File: src/rtl/load_sequencer_pkg.sv
// Shared constants for the load sequencer and the commutation block.
//   DEF_CNT_W          : default width of the period counter and thresholds
//   SEL_A/SEL_B/SEL_C  : 2-bit input-phase select codes (11 is never used)
//   ADDR_*             : register-file addresses on wr_addr
package load_sequencer_pkg;

  localparam int DEF_CNT_W = 10;

  localparam logic [1:0] SEL_A = 2'b00;
  localparam logic [1:0] SEL_B = 2'b01;
  localparam logic [1:0] SEL_C = 2'b10;

  localparam logic [2:0] ADDR_PERIOD = 3'd0;
  localparam logic [2:0] ADDR_T1_A   = 3'd1;
  localparam logic [2:0] ADDR_T2_A   = 3'd2;
  localparam logic [2:0] ADDR_T1_B   = 3'd3;
  localparam logic [2:0] ADDR_T2_B   = 3'd4;
  localparam logic [2:0] ADDR_T1_C   = 3'd5;
  localparam logic [2:0] ADDR_T2_C   = 3'd6;

endpackage

File: src/rtl/load_sequencer_phase_selector.sv
// One output phase of the load sequencer: threshold compare against the
// shared period count, t2 clamp, minimum-dwell counter and registered select.
// Ports:
//   clk, rst     : clock, asynchronous active-high reset
//   enable       : high lets the selection follow the request
//   count        : current period count
//   t1, t2       : active thresholds for this phase
//   sel          : registered select code (SEL_A/SEL_B/SEL_C)
module load_sequencer_phase_selector
  import load_sequencer_pkg::*;
#(
  parameter int CNT_W     = DEF_CNT_W,
  parameter int MIN_DWELL = 8
) (
  input  logic             clk,
  input  logic             rst,
  input  logic             enable,
  input  logic [CNT_W-1:0] count,
  input  logic [CNT_W-1:0] t1,
  input  logic [CNT_W-1:0] t2,
  output logic [1:0]       sel
);

  localparam int DW_W = $clog2(MIN_DWELL + 1);
  localparam logic [DW_W-1:0] DW_LOAD = DW_W'(MIN_DWELL - 1);

  logic [CNT_W-1:0] t2_eff;
  logic [1:0]       req;
  logic [DW_W-1:0]  dw;

  // A t2 below t1 collapses the b segment to nothing.
  always_comb begin
    t2_eff = (t2 < t1) ? t1 : t2;
    if (count < t1) begin
      req = SEL_A;
    end else if (count < t2_eff) begin
      req = SEL_B;
    end else begin
      req = SEL_C;
    end
  end

  // The dwell counter runs even while disabled, so a disable does not
  // extend the hold time of the last selection. Requests that vanish
  // before dw expires are simply never applied.
  always_ff @(posedge clk or posedge rst) begin
    if (rst) begin
      sel <= SEL_A;
      dw  <= '0;
    end else if (enable && (dw == '0) && (req != sel)) begin
      sel <= req;
      dw  <= DW_LOAD;
    end else if (dw != '0) begin
      dw <= dw - DW_W'(1);
    end
  end

endmodule

File: src/rtl/load_sequencer.sv
// Load sequencer: programmable PWM period counter plus three phase selectors
// producing the 6-bit desired-load word (AABBCC) for the commutation FSMs.
// Ports:
//   clk, rst      : clock, asynchronous active-high reset
//   enable        : run modulation; low forces count to 0 and freezes outputs
//   wr_en         : one-cycle register write strobe
//   wr_addr       : 0 period, 1/2 t1/t2 A, 3/4 t1/t2 B, 5/6 t1/t2 C, 7 ignored
//   wr_data       : value written
//   DesiredLoad   : [5:4] phase A, [3:2] phase B, [1:0] phase C select codes
//   period_start  : one-cycle pulse aligned with the outputs computed at count 0
module load_sequencer
  import load_sequencer_pkg::*;
#(
  parameter int CNT_W     = DEF_CNT_W,
  parameter int MIN_DWELL = 8
) (
  input  logic             clk,
  input  logic             rst,
  input  logic             enable,
  input  logic             wr_en,
  input  logic [2:0]       wr_addr,
  input  logic [CNT_W-1:0] wr_data,
  output logic [5:0]       DesiredLoad,
  output logic             period_start
);

  localparam logic [CNT_W-1:0] MIN_PERIOD = CNT_W'(2);

  logic [CNT_W-1:0] period_sh;
  logic [CNT_W-1:0] period_act;
  logic [CNT_W-1:0] t1_sh  [3];
  logic [CNT_W-1:0] t2_sh  [3];
  logic [CNT_W-1:0] t1_act [3];
  logic [CNT_W-1:0] t2_act [3];
  logic [CNT_W-1:0] count;
  logic [CNT_W-1:0] p_eff;
  logic             wrap;
  logic [1:0]       sel [3];

  assign p_eff = (period_act < MIN_PERIOD) ? MIN_PERIOD : period_act;
  // ">=" rather than "==" so an out-of-range count always wraps next cycle.
  assign wrap  = enable && (count >= (p_eff - CNT_W'(1)));

  // Shadow registers: MCU-facing, take effect only at a period wrap.
  always_ff @(posedge clk or posedge rst) begin
    if (rst) begin
      period_sh <= '0;
      for (int i = 0; i < 3; i++) begin
        t1_sh[i] <= '0;
        t2_sh[i] <= '0;
      end
    end else if (wr_en) begin
      case (wr_addr)
        ADDR_PERIOD: period_sh <= wr_data;
        ADDR_T1_A:   t1_sh[0]  <= wr_data;
        ADDR_T2_A:   t2_sh[0]  <= wr_data;
        ADDR_T1_B:   t1_sh[1]  <= wr_data;
        ADDR_T2_B:   t2_sh[1]  <= wr_data;
        ADDR_T1_C:   t1_sh[2]  <= wr_data;
        ADDR_T2_C:   t2_sh[2]  <= wr_data;
        default:     ;
      endcase
    end
  end

  // Active registers copy the pre-edge shadow values, so a write landing in
  // the wrap cycle waits for the following wrap.
  always_ff @(posedge clk or posedge rst) begin
    if (rst) begin
      period_act <= '0;
      for (int i = 0; i < 3; i++) begin
        t1_act[i] <= '0;
        t2_act[i] <= '0;
      end
    end else if (wrap) begin
      period_act <= period_sh;
      for (int i = 0; i < 3; i++) begin
        t1_act[i] <= t1_sh[i];
        t2_act[i] <= t2_sh[i];
      end
    end
  end

  // Period counter and start pulse.
  always_ff @(posedge clk or posedge rst) begin
    if (rst) begin
      count        <= '0;
      period_start <= 1'b0;
    end else begin
      period_start <= enable && (count == '0);
      if (!enable || wrap) begin
        count <= '0;
      end else begin
        count <= count + CNT_W'(1);
      end
    end
  end

  for (genvar p = 0; p < 3; p++) begin : g_phase
    load_sequencer_phase_selector #(
      .CNT_W     (CNT_W),
      .MIN_DWELL (MIN_DWELL)
    ) u_phase_selector (
      .clk    (clk),
      .rst    (rst),
      .enable (enable),
      .count  (count),
      .t1     (t1_act[p]),
      .t2     (t2_act[p]),
      .sel    (sel[p])
    );
  end

  assign DesiredLoad = {sel[0], sel[1], sel[2]};

endmodule
File: config.mk
export PLATFORM = ihp-sg13g2
export DESIGN_NAME = load_sequencer
export DESIGN_NICKNAME = d
export VERILOG_FILES = /design/src/rtl/load_sequencer_pkg.sv /design/src/rtl/load_sequencer_phase_selector.sv /design/src/rtl/load_sequencer.sv
export SDC_FILE = /design/constraint.sdc
export NUM_CORES = 1
export LEC_CHECK = 0
export ABC_AREA = 1
export BUFFER_PORTS_ARGS = -buffer_cell sg13g2_buf_4
export CORE_UTILIZATION = 40
export DETAILED_ROUTE_END_ITERATION = 8
export PLACE_DENSITY_LB_ADDON = 0.08
export SLEW_MARGIN = 20
export SYNTH_ARGS = -nofsm -noshare
export SYNTH_HDL_FRONTEND = slang
export SYNTH_SLANG_ARGS = --single-unit
File: constraint.sdc
create_clock -name clk -period 3.8 [get_ports clk]
set_clock_uncertainty 0.1 [all_clocks]
set_input_delay 0.57 -clock clk [delete_from_list [all_inputs] [get_ports clk]]
set_output_delay 0.57 -clock clk [all_outputs]
set_load 0.05 [all_outputs]
==> impl_results.md, run 1 <==
* DIE AREA at around 53,000 µm²
* Fin. Hold Viols at 0
* Yosys Warn Count at 1
* Max stage delay cell, worst path: dfrbpq_1
* First-pass GRT wire length at around 46,000 µm
* Max Used Layer: Metal4
* Synthesized area at between 15,000 and 20,000 µm²
* Hold Buf Count CTS at 0
* Initial antenna violation count at 0
* Final Critical Period at around 2700 ps
* Site Rows at a little over 50
* Flop-to-flop setup slack at 1080 ps
* Failing checks: max-fanout violations
* DP Area at about 15,000 µm²
* Chip height at about 230 µm
* Top Ports at 24
* Worst VDD drop at ~5.6 mV
* Clock tree buffer depth at 3
* Clock latency at the later pin of the worst-skew pair at around 370 ps
* HPWL Detailed at roughly 23,000 µm
* Min-delay worst type: reg2reg
* Largest net degree at the start of global routing at 17
* Design Area, Final at around 17,000 µm²
* WP data required at 3940 ps
* CP arrival at ~2900 ps
* # diodes at 0
* Post-synth top area share at 0.547
* Max Clk Rate at around 370 MHz
* CTS clk-pin slew, worst paths at about 30 ps
* RSZ-0062 raised after global routing: false
* Post-Syn Instances at approximately 1,000
* CTS resizes at 0
* Syn avg cell area at 15.6 µm²
* Most common cell in the synthesized netlist: nand2_1
* Vias in the first global route at around 7,000
* Power density over cell area at around 300 nW/µm²
* Rel. slew slack at 0.884
* Largest family of logic cells by synthesized area: simple AND/OR/NAND/NOR gates
* Metal3 Wirelength at roughly 15,000 µm
* N_taps at 0
* Least-Margin Pin Slew at a little under 300 ps
* Synth top area cells: dfrbpq_1 (55%), o21ai_1 (11%), nand2_1 (10%)
* Syn nets at 988
* Leakage Power at 1.37 µW
* Num CTS Buffers at just under 50
* Simple-Gate Fraction of Synth Area at 0.193
* Complex-gate fraction of the synthesized area at 0.165
* DR pass1 iterations at 4
* Startpoint types: flip-flop
* Max-cap check violation count at 0
* Sink Count at about 170
* Drt wl/cell at around 27 µm
* CP Max Fanout at 8
* DRC errors left at 0
* Routed Antenna Nets at 0
* Core area at 37,400 µm²
* Total global routing overflow at 0
* Drt first-iter violations at around 250
* Metal2 wire length at about 15,000 µm
* CTS tree: built
* Syn-to-layout area delta at 12.3%
* Starting Density at 0.405
* Share of cells above drive strength 1 at 0.109
* Post-synthesis register bit count at approximately 170
* Xor/xnor share of the synthesized area at 0.0144
* Total setup buffers inserted after CTS at 0
* Vias per inst at approximately 6
* H-tree Lvls at 5
* Most instantiated cells after synthesis: nand2_1 (213), o21ai_1 (182), dfrbpq_1 (169)
* Status: finished with violations
* Routability cong. at approximately 0.47
* Setup Total Neg Slack at 0 ps
* Nets at 1,095
* Max Slew Vio Count at 0
* Mux cell area share after synthesis at 0
* WS Path Type: reg2reg
* Seq/Total Area, Yosys at 0.547
* Total number of vias at approximately 6,600
* Max-fanout violation count at 1
* CTS root buf: buf_8
* Port Buffers at 23
* Gr usage total at 0.0757
* Post-Route WL at 29,300 µm
* Final setup fails at 0
* Die Wd at between 200 and 250 µm
* Metal4 WL at 200 µm
* Final Cycle Share at 0.716
* CP peak stage delay at around 220 ps
* Yosys cell types at 31
* Crit end category: flip-flop
* Most used cell, CP: o21ai_1
* Post-synth top area cell: dfrbpq_1
* Critical Path, Cell by Cell: nor3_2, nand4_1, nand3_1, nor2_2, xnor2_1, nand2_1, o21ai_1, o21ai_1, nand3_1, nand2_1, o21ai_1, o21ai_1, nand3_1, nand2_1, nand2_2, nor2b_2, buf_2, buf_2, buf_2, buf_1, nand2_1, o21ai_1
* Top FF cell, synth: dfrbpq_1
[sequential cells by signal (all words and copies together), names as in the netlist]
register / cells
count: 10
g_phase.u_phase_selector.dw: 12
g_phase.u_phase_selector.sel: 6
period_act: 10
period_sh: 10
period_start: 1
t1_act: 30
t1_sh: 30
t2_act: 30
t2_sh: 30
[cell families (layout without fill, tap and decap cells)]
kind of cell              after synthesis  in the layout
and+or+nand+nor                       366            366
DFF                                   169            169
buffers and inverters                 158            272
AOI/OAI and AO/OA                     263            263
xor gates and xnor gates               15             15
[worst max-delay path, delay by kind of cell (launching register included)]
family,cells,cell delay (ps)
and+or+nand+nor,12,1180
buffers and inverters,4,660
xor gates and xnor gates,1,110
DFF,1,220
AOI/OAI and AO/OA,5,320
[power by group]
part	switching, µW	total (µW)	internal (µW)
combinational	244	404	159
clock	583	1840	1250
sequential	120	2810	2690
[final cells by class]
class	count	area, µm²
Fill cell	2241	20400
Timing Repair Buffer	100	902
Multi-Input combinational cell	644	5650
Clock inverter	9	49.0
Inverter	114	633
Sequential cell	169	8280
Clock buffer	49	1500
[cells in the final DEF (no fill, tap or decap), types with 5 or more instances in the layout]
master | synthesis | layout
buf_8 | 11 | 33
a21oi_1 | 26 | 26
inv_2 | 7 | 7
nand2_2 | 26 | 26
nand3_1 | 22 | 22
buf_16 | 1 | 16
nor2_1 | 58 | 58
dfrbpq_1 | 169 | 169
nand2_1 | 213 | 213
inv_1 | 107 | 116
o21ai_1 | 182 | 182
buf_2 | 3 | 5
nand2b_1 | 6 | 6
a22oi_1 | 50 | 50
xnor2_1 | 12 | 12
buf_1 | 23 | 72
nor3_1 | 13 | 13
buf_4 | 6 | 23
nor2b_1 | 12 | 12
[path summary, 6_finish.rpt]
| path | end | cells past startpoint | from |
|---|---|---|---|
| min reg2reg | g_phase[2].u_phase_selector.dw[0] | 1 | g_phase[2].u_phase_selector.dw[0] |
| max | period_act[5] | 22 | period_act[6] |
| max in group asynchronous | t1_sh[21] | 6 | rst |
| max reg2reg | period_act[5] | 22 | period_act[6] |
| min | g_phase[2].u_phase_selector.dw[0] | 1 | g_phase[2].u_phase_selector.dw[0] |
| min in group asynchronous | t2_act[5] | 2 | rst |
[metrics by stage]
stage | hold slack [ps] | setup slack (ps) | instances | power (µW) | util
5_1_grt | 189 | 824 | 1085 | 5250 | 0.455
3_3_place_gp | 161 | 1180 | 1027 | 3240 | 0.414
4_1_cts | 173 | 1090 | 1085 | 5090 | 0.455
6_report | 167 | 1080 | 1085 | 5060 | 0.455
3_5_place_dp | 165 | 1120 | 1027 | 3240 | 0.414
2_1_floorplan | 143 | 48.9 | 971 | 3110 | -
[per-layer routing]
layer | global-route usage | vias to the layer above
Metal1 | - | 3560
Metal2 | 0.167 | 2993
Metal3 | 0.138 | 42
Metal4 | 0 | 0
Metal5 | 0 | -
Power figures use the tool's default switching activity.
==> run 2, diff against run 1 <==
--- a/config.mk
+++ b/config.mk
@@ -5,7 +5,7 @@
 export SDC_FILE = /design/constraint.sdc
 export NUM_CORES = 1
 export LEC_CHECK = 0
-export ABC_AREA = 1
+export ABC_AREA = 0
 export BUFFER_PORTS_ARGS = -buffer_cell sg13g2_buf_4
 export CORE_UTILIZATION = 40
 export DETAILED_ROUTE_END_ITERATION = 8
==> constraint.sdc (replaced) <==
create_clock -name clk -period 2.2 [get_ports clk]
set_clock_uncertainty 0.1 [all_clocks]
set_input_delay 0.33 -clock clk [delete_from_list [all_inputs] [get_ports clk]]
set_output_delay 0.33 -clock clk [all_outputs]
set_load 0.05 [all_outputs]
==> run 2 against run 1 <==
Compared with the run above:
- the run still ends with max-fanout violations unresolved
- register-to-register slack got worse by 1000 ps
- via count is 6.3% higher
- sequential power increased by 130%
- critical endpoint is now t2_act[29]
- synthesized cell count decreased by 3.1%
- die area is 9.6% higher
==> impl_results.md, run 2 <==
* Reg-to-reg startpoint: period_act[6] (unchanged)
* Xor/xnor share of the synthesized area at 0.00947 (was 0.0144)
* Leakage Power at 1.50 µW (was 1.37 µW)
* Metal3 Wirelength at 15,500 µm (was 14,600 µm)
* Critical Path, Cell by Cell: or3_1, nor4_2, buf_1, buf_1, nor2b_2, a221oi_1, buf_1, o21ai_1, o21ai_1, buf_1, o21ai_1, nor2_2, buf_8, buf_8, buf_8, mux2_1 (was nor3_2, nand4_1, nand3_1, nor2_2, xnor2_1, nand2_1, o21ai_1, o21ai_1, nand3_1, nand2_1, o21ai_1, o21ai_1, nand3_1, nand2_1, nand2_2, nor2b_2, buf_2, buf_2, buf_2, buf_1, nand2_1, o21ai_1)
* Most instantiated cells after synthesis: dfrbpq_1 (169), mux2_1 (145), o21ai_1 (72) (was nand2_1 (213), o21ai_1 (182), dfrbpq_1 (169))
* Max Slew Vio Count at 0 (unchanged)
* Post-Route WL at 32,500 µm (was 29,300 µm)
* Reg2Reg Depth at 16 (was 22)
* DIE AREA at 57,800 µm² (was 52,700 µm²)
* Site Rows at 53 (was 51)
* Power density over cell area at 724 nW/µm² (was 297 nW/µm²)
* CP delay by family, top: buffers and inverters (was simple AND/OR/NAND/NOR gates)
* Total power at 13,900 µW (was 5060 µW)
* Design Area, Final at 19,200 µm² (was 17,000 µm²)
* Worst VDD drop at 13.9 mV (was 5.59 mV)
* Failing checks: max-fanout violations (unchanged)
* Post-synthesis register bit count at 169 (unchanged)
* Most common cell in the synthesized netlist: dfrbpq_1 (was nand2_1)
* N_taps at 0 (unchanged)
* Hold Buf Count CTS at 0 (unchanged)
* HPWL Detailed at 25,100 µm (was 22,500 µm)
* Sink Count at 169 (unchanged)
* WP data required at 2350 ps (was 3940 ps)
* Top Ports at 24 (unchanged)
* Post-Syn Instances at 941 (was 971)
* Metal4 WL at 556 µm (was 200 µm)
* Die Wd at 240 µm (was 230 µm)
* Drt wl/cell at 30.5 µm (was 27.0 µm)
* Core area at 41,100 µm² (was 37,400 µm²)
* WP buf/inv at 7 (was 4)
* RSZ-0062 raised after global routing: true (was false)
* Starting Density at 0.411 (was 0.405)
* CTS root buf: buf_8 (unchanged)
* Final Cycle Share at 0.970 (was 0.716)
* Final setup fails at 0 (unchanged)
* Yosys cell types at 34 (was 31)
* Routability cong. at 0.482 (was 0.469)
* Fin. Hold Viols at 0 (unchanged)
* Status: finished with violations (unchanged)
* Largest family of logic cells by synthesized area: simple AND/OR/NAND/NOR gates (unchanged)
* Crit Reg-Reg Endpoint: t2_act[29] (was period_act[5])
* CP peak stage delay at 210 ps (was 220 ps)
* Final Critical Period at 2130 ps (was 2720 ps)
* Yosys Warn Count at 1 (unchanged)
* Total global routing overflow at 0 (unchanged)
* Initial antenna violation count at 0 (unchanged)
* DRC errors left at 0 (unchanged)
* Syn-to-layout area delta at 13.6% (was 12.3%)
* Simple-Gate Fraction of Synth Area at 0.168 (was 0.193)
* CP arrival at 2290 ps (was 2860 ps)
* Clock tree buffer depth at 3 (unchanged)
* CTS clk-pin slew, worst paths at 30 ps (about the same)
* Max Used Layer: Metal4 (unchanged)
* Total number of vias at 7,009 (was 6,595)
* # diodes at 0 (unchanged)
* CTS tree: built (unchanged)
* Mux cell area share after synthesis at 0.156 (was 0)
* Worst hold margin at 90.2 ps (was 167 ps)
* Top FF cell, synth: dfrbpq_1 (unchanged)
* Num CTS Buffers at 49 (unchanged)
* Largest net degree at the start of global routing at 17 (unchanged)
* Post-synth top area share at 0.491 (was 0.547)
* Post-synth top area cell: dfrbpq_1 (unchanged)
* Drt first-iter violations at 305 (was 249)
* Seq/Total Area, Yosys at 0.491 (was 0.547)
* Routed Antenna Nets at 0 (unchanged)
* Hold path cells at 2 (was 1)
* Flop-to-flop setup slack at 70 ps (was 1080 ps)
* Synthesized area at 16,900 µm² (was 15,100 µm²)
* Most used cell, CP: buf_1 (was o21ai_1)
* Most frequent cells in the layout: dfrbpq_1 (167), mux2_1 (145), buf_1 (86) (was nand2_1 (213), o21ai_1 (182), dfrbpq_1 (169))
* Crit path from: period_act[6] (unchanged)
* Startpoint types: flip-flop (unchanged)
* Min-Delay Endpoint: t2_sh[19] (was g_phase[2].u_phase_selector.dw[0])
* Min-delay worst type: in2reg (was reg2reg)
* Vias in the first global route at 7,270 (was 6,893)
* Nets at 1,073 (was 1,095)
* H-tree Lvls at 5 (unchanged)
* Share of cells above drive strength 1 at 0.112 (was 0.109)
* Max Clk Rate at 469 MHz (was 368 MHz)
* Synth top area cells: dfrbpq_1 (49%), mux2_1 (16%), o21ai_1 (3.9%) (was dfrbpq_1 (55%), o21ai_1 (11%), nand2_1 (10%))
* Syn avg cell area at 17.9 µm² (was 15.6 µm²)
* Max stage delay cell, worst path: nor4_2 (was dfrbpq_1)
* Crit end category: flip-flop (unchanged)
* First-pass GRT wire length at 50,300 µm (was 45,500 µm)
* CP Max Fanout at 7 (was 8)
* Complex-gate fraction of the synthesized area at 0.109 (was 0.165)
* DP Area at 17,200 µm² (was 15,500 µm²)
* Min-delay src: wr_data[9] (was g_phase[2].u_phase_selector.dw[0])
* Metal2 wire length at 16,400 µm (was 14,500 µm)
* Rel. slew slack at 0.819 (was 0.884)
* Chip height at 240 µm (was 230 µm)
* Vias per inst at 6.59 (was 6.08)
* Syn nets at 958 (was 988)
* Fillers at 2,348 (was 2,241)
* Commonest non-fill, non-tap cell in the layout: dfrbpq_1 (was nand2_1)
* Least-Margin Pin Slew at 453 ps (was 290 ps)
* Max-fanout violation count at 1 (unchanged)
* Clock latency at the later pin of the worst-skew pair at 370 ps (about the same)
* Port Buffers at 23 (unchanged)
* Max-cap check violation count at 0 (unchanged)
* WS Path Type: reg2reg (unchanged)
* DR pass1 iterations at 4 (unchanged)
* Gr usage total at 0.0755 (was 0.0757)
==> run 2: worst max path at each step <==
stage                                to  slack, ps  depth (start not counted)
after floorplan                count[0]        100                          1
final                        t2_act[29]         70                         16
after CTS                    t2_act[29]        0.8                         12
after global routing          t1_act[1]        -50                         16
after global placement    period_act[5]         30                         12
after detailed placement      t2_act[2]        -40                         12
==> run 2: stage by stage <==
| stage | util | worst slack (ps) | std cells | setup TNS (ps) |
|---|---|---|---|---|
| 2_1_floorplan | - | 99.3 | 941 | 0 |
| 3_3_place_gp | 0.418 | 29.8 | 991 | 0 |
| 3_5_place_dp | 0.418 | -37.3 | 991 | -781 |
| 4_1_cts | 0.456 | 0.835 | 1052 | 0 |
| 5_1_grt | 0.467 | -51.3 | 1063 | -1970 |
| 6_report | 0.467 | 65.9 | 1063 | 0 |
==> run 2: area by class of cell <==
cell class                      count  area (µm²)  share of cell area
Inverter                           51         283              0.0148
Multi-Input combinational cell    651        7560               0.395
Sequential cell                   169        8280               0.432
Clock inverter                      9        49.0             0.00256
Timing Repair Buffer              134        1480              0.0770
Clock buffer                       49        1500              0.0785
==> run 2: kinds of logic (layout without fill, tap and decap cells) <==
group                     count (synthesis)  in the layout
and+or+nand+nor                         320            320
AOI/OAI and AO/OA                       175            175
DFF                                     169            169
muxes                                   145            145
buffers and inverters                   121            243
xor gates and xnor gates                 11             11
==> run 2: where the power goes <==
part / switching, µW / internal, µW / total [µW]
registers: 694 / 5650 / 6350
logic: 2200 / 2140 / 4340
clock network: 1010 / 2170 / 3180
==> run 2: worst register-to-register path, stage delays in order (launching register included) <==
cell	delay [ps]
dfrbpq_2	200
or3_1	180
nor4_2	210
buf_1	120
buf_1	70
nor2b_2	110
a221oi_1	110
buf_1	100
o21ai_1	40
o21ai_1	90
buf_1	90
o21ai_1	140
nor2_2	80
buf_8	90
buf_8	90
buf_8	90
mux2_1	130
==> run 2: timing repair <==
item,in CTS,in global routing
gates resized for setup,1,41
setup buffers,3,11
endpoints found under the setup margin,49,82
pin swaps,1,14
==> run 2: routing by layer <==
layer,GRT usage,vias up
Metal5,0,-
Metal2,0.175,3244
Metal1,-,3659
Metal3,0.130,106
Metal4,0.000680,0
==> run 3, diff against run 2 <==
--- a/config.mk
+++ b/config.mk
@@ -6,9 +6,9 @@
 export NUM_CORES = 1
 export LEC_CHECK = 0
 export ABC_AREA = 0
-export BUFFER_PORTS_ARGS = -buffer_cell sg13g2_buf_4
 export CORE_UTILIZATION = 40
 export DETAILED_ROUTE_END_ITERATION = 8
+export DONT_BUFFER_PORTS = 1
 export PLACE_DENSITY_LB_ADDON = 0.08
 export SLEW_MARGIN = 20
 export SYNTH_ARGS = -nofsm -noshare
==> run 3 against run 2 <==
Compared with the run above:
- the flow still finishes with violations (max-fanout violations)
- design area grew 0.40%
- via count grew 2.3%
- utilization grew 0.19 points
- sequential share of layout area shrank 0.17 points
- maximum frequency shrank 0.29%
- critical path type unchanged
==> impl_results.md, run 3 (same netlist as run 2, synthesis figures left out) <==
* Port Buffers at 0 (was 23)
* Least-Margin Pin Slew at 699 ps (was 453 ps)
* Fillers at 2,344 (was 2,348)
* CTS root buf: buf_8 (unchanged)
* Num CTS Buffers at 49 (unchanged)
* WP data required at 2350 ps (about the same)
* Startpoint types: flip-flop (unchanged)
* Setup Total Neg Slack at 0 ps (unchanged)
* DRC errors left at 0 (unchanged)
* Worst VDD drop at 4.93 mV (was 13.9 mV)
* Total global routing overflow at 0 (unchanged)
* Drt wl/cell at 32.0 µm (was 30.5 µm)
* Fin. Hold Viols at 0 (unchanged)
* Non-Filler Instances at 1,069 (was 1,063)
* Drt first-iter violations at 311 (was 305)
* # placed instances at 969 (was 991)
* DIE AREA at 57,800 µm² (unchanged)
* Nets at 1,075 (was 1,073)
* CTS tree: built (unchanged)
* Share of cells above drive strength 1 at 0.0892 (was 0.112)
* Flip-flop and latch area at 8280 µm² (unchanged)
* Gr usage total at 0.0786 (was 0.0755)
* Die Wd at 240 µm (unchanged)
* Min-delay worst type: in2reg (unchanged)
* Routed Antenna Nets at 0 (unchanged)
* Status: finished with violations (unchanged)
* Max stage delay cell, worst path: nor4_2 (unchanged)
* Max-fanout violation count at 1 (unchanged)
* Crit end category: flip-flop (unchanged)
* Chip height at 240 µm (unchanged)
* DP Area at 16,900 µm² (was 17,200 µm²)
* Sequential share of power at 0.467 (was 0.458)
* Syn-to-layout area delta at 14.0% (was 13.6%)
* Switching power of the nets at 3900 µW (about the same)
* Internal power at 9940 µW (was 9960 µW)
* Total number of vias at 7,168 (was 7,009)
* Routability cong. at 0.500 (was 0.482)
* CP arrival at 2290 ps (about the same)
* Initial antenna violation count at 1 (was 0)
* Starting Density at 0.411 (unchanged)
* Combinational fraction of design power at 0.302 (was 0.313)
* Final Cycle Share at 0.973 (was 0.970)
* Failing checks: max-fanout violations (unchanged)
* Max-cap check violation count at 0 (unchanged)
* DR pass1 iterations at 5 (was 4)
* WP buf/inv at 4 (was 7)
* H-tree Lvls at 5 (unchanged)
* Multi-input logic area at 7550 µm² (was 7560 µm²)
* Total power at 13,800 µW (was 13,900 µW)
* Leakage Power at 1.50 µW (about the same)
* Sink Count at 169 (unchanged)
* WS Path Type: reg2reg (unchanged)
* HPWL Detailed at 25,600 µm (was 25,100 µm)
* Final Core Density at 0.468 (was 0.467)
* Clock latency at the later pin of the worst-skew pair at 370 ps (about the same)
* Core area at 41,100 µm² (unchanged)
* Largest net degree at the start of global routing at 17 (unchanged)
* Vias per inst at 6.71 (was 6.59)
* Clock network power share at 0.231 (was 0.229)
* Max Clk Rate at 467 MHz (was 469 MHz)
* Post-Route WL at 34,200 µm (was 32,500 µm)
* Max Slew Vio Count at 0 (unchanged)
* CTS clk-pin slew, worst paths at 30 ps (about the same)
* Final setup fails at 0 (unchanged)
* Critical Path, Cell by Cell: or3_1, nor4_2, buf_1, nor2_1, a221oi_1, nand4_1, o21ai_1, a21o_1, o21ai_1, nor2_2, buf_8, buf_16, buf_4, mux2_1 (was or3_1, nor4_2, buf_1, buf_1, nor2b_2, a221oi_1, buf_1, o21ai_1, o21ai_1, buf_1, o21ai_1, nor2_2, buf_8, buf_8, buf_8, mux2_1)
* Design Area, Final at 19,200 µm² (about the same)
* Site Rows at 53 (unchanged)
* CP delay by family, top: simple AND/OR/NAND/NOR gates (was buffers and inverters)
* Vias in the first global route at 7,521 (was 7,270)
* Rel. slew slack at 0.721 (was 0.819)
* Commonest non-fill, non-tap cell in the layout: dfrbpq_1 (unchanged)
* Most used cell, CP: o21ai_1 (was buf_1)
* Top Ports at 24 (unchanged)
* Switching part of the total at 0.282 (was 0.281)
* CP peak stage delay at 210 ps (about the same)
* CP Max Fanout at 8 (was 7)
* First-pass GRT wire length at 52,400 µm (was 50,300 µm)
* N_taps at 0 (unchanged)
* RSZ-0062 raised after global routing: true (unchanged)
* Final Critical Period at 2140 ps (was 2130 ps)
* Most frequent cells in the layout: dfrbpq_1 (167), mux2_1 (144), buf_1 (94) (was dfrbpq_1 (167), mux2_1 (145), buf_1 (86))
* Power density over cell area at 720 nW/µm² (was 724 nW/µm²)
* Clock tree buffer depth at 3 (unchanged)
[run 3: cell types whose count changed in the layout (fill, tap and decap cells not counted), sizes merged]
cell / previous run / this run
antennanp: 0 / 4
buf: 183 / 170
dlygate4sd3: 0 / 15
[run 3: path summary, 6_finish.rpt]
path / startpoint / end / slack, ps / cells after the start
worst min-delay path: enable / g_phase[2].u_phase_selector.dw[2] / 30 / 2
min in group asynchronous: rst / t2_sh[16] / 70 / 1
worst max register to register: period_act[6] / t2_act[0] / 60 / 14
max in group asynchronous: rst / g_phase[2].u_phase_selector.sel[0] / 1270 / 4
worst min register to register: g_phase[0].u_phase_selector.dw[3] / g_phase[0].u_phase_selector.dw[3] / 180 / 1
worst max-delay path: period_act[6] / t2_act[0] / 60 / 14
[run 3: cell type report]
cell class / count / area share
Clock inverter: 9 / 0.00255
Inverter: 51 / 0.0146
Antenna cell: 4 / 0.00113
Clock buffer: 49 / 0.0782
Multi-Input combinational cell: 651 / 0.392
Sequential cell: 169 / 0.431
Timing Repair Buffer: 136 / 0.0804
[run 3: timing repair]
item	4_1_cts	5_1_grt
hold endpoints to repair	66	2
setup buffers	1	22
resized for setup	1	32
setup endpoints to repair	31	70
hold buffers	14	1
pin swaps	1	12
[run 3: metrics by stage]
stage / worst slack [ps] / hold WS (ps)
final: 59.7 / 25.1
after global routing: -63.9 / 4.47
after CTS: 18.9 / 0.390
after detailed placement: -18.0 / 167
after global placement: 10.6 / 167
after floorplan: 99.3 / 157
[run 3: worst register-to-register path: cells and delay by family (launching register included)]
kind            cells  stage delay [ps]
simple gates        5              670
compound gates      4              490
buf+inv             4              420
flops               1              200
mux                 1              150
[run 3: routing by layer]
metal | wire length (µm) | GRT usage | vias up | share of wire
Metal5 | 2 | 0 | - | 0.000059
Metal4 | 822 | 0.00196 | 2 | 0.024
Metal3 | 16400 | 0.136 | 139 | 0.48
Metal2 | 16900 | 0.181 | 3366 | 0.50
Metal1 | - | - | 3661 | -
[run 3: power groups by stage]
stage	clock network (µW)	logic (µW)	registers, µW
detailed placement	0	3850	6500
floorplan	0	3350	6120
finish	3200	4180	6460
global route	3370	4620	6600
global placement	0	3760	6480
CTS	3230	3920	6480
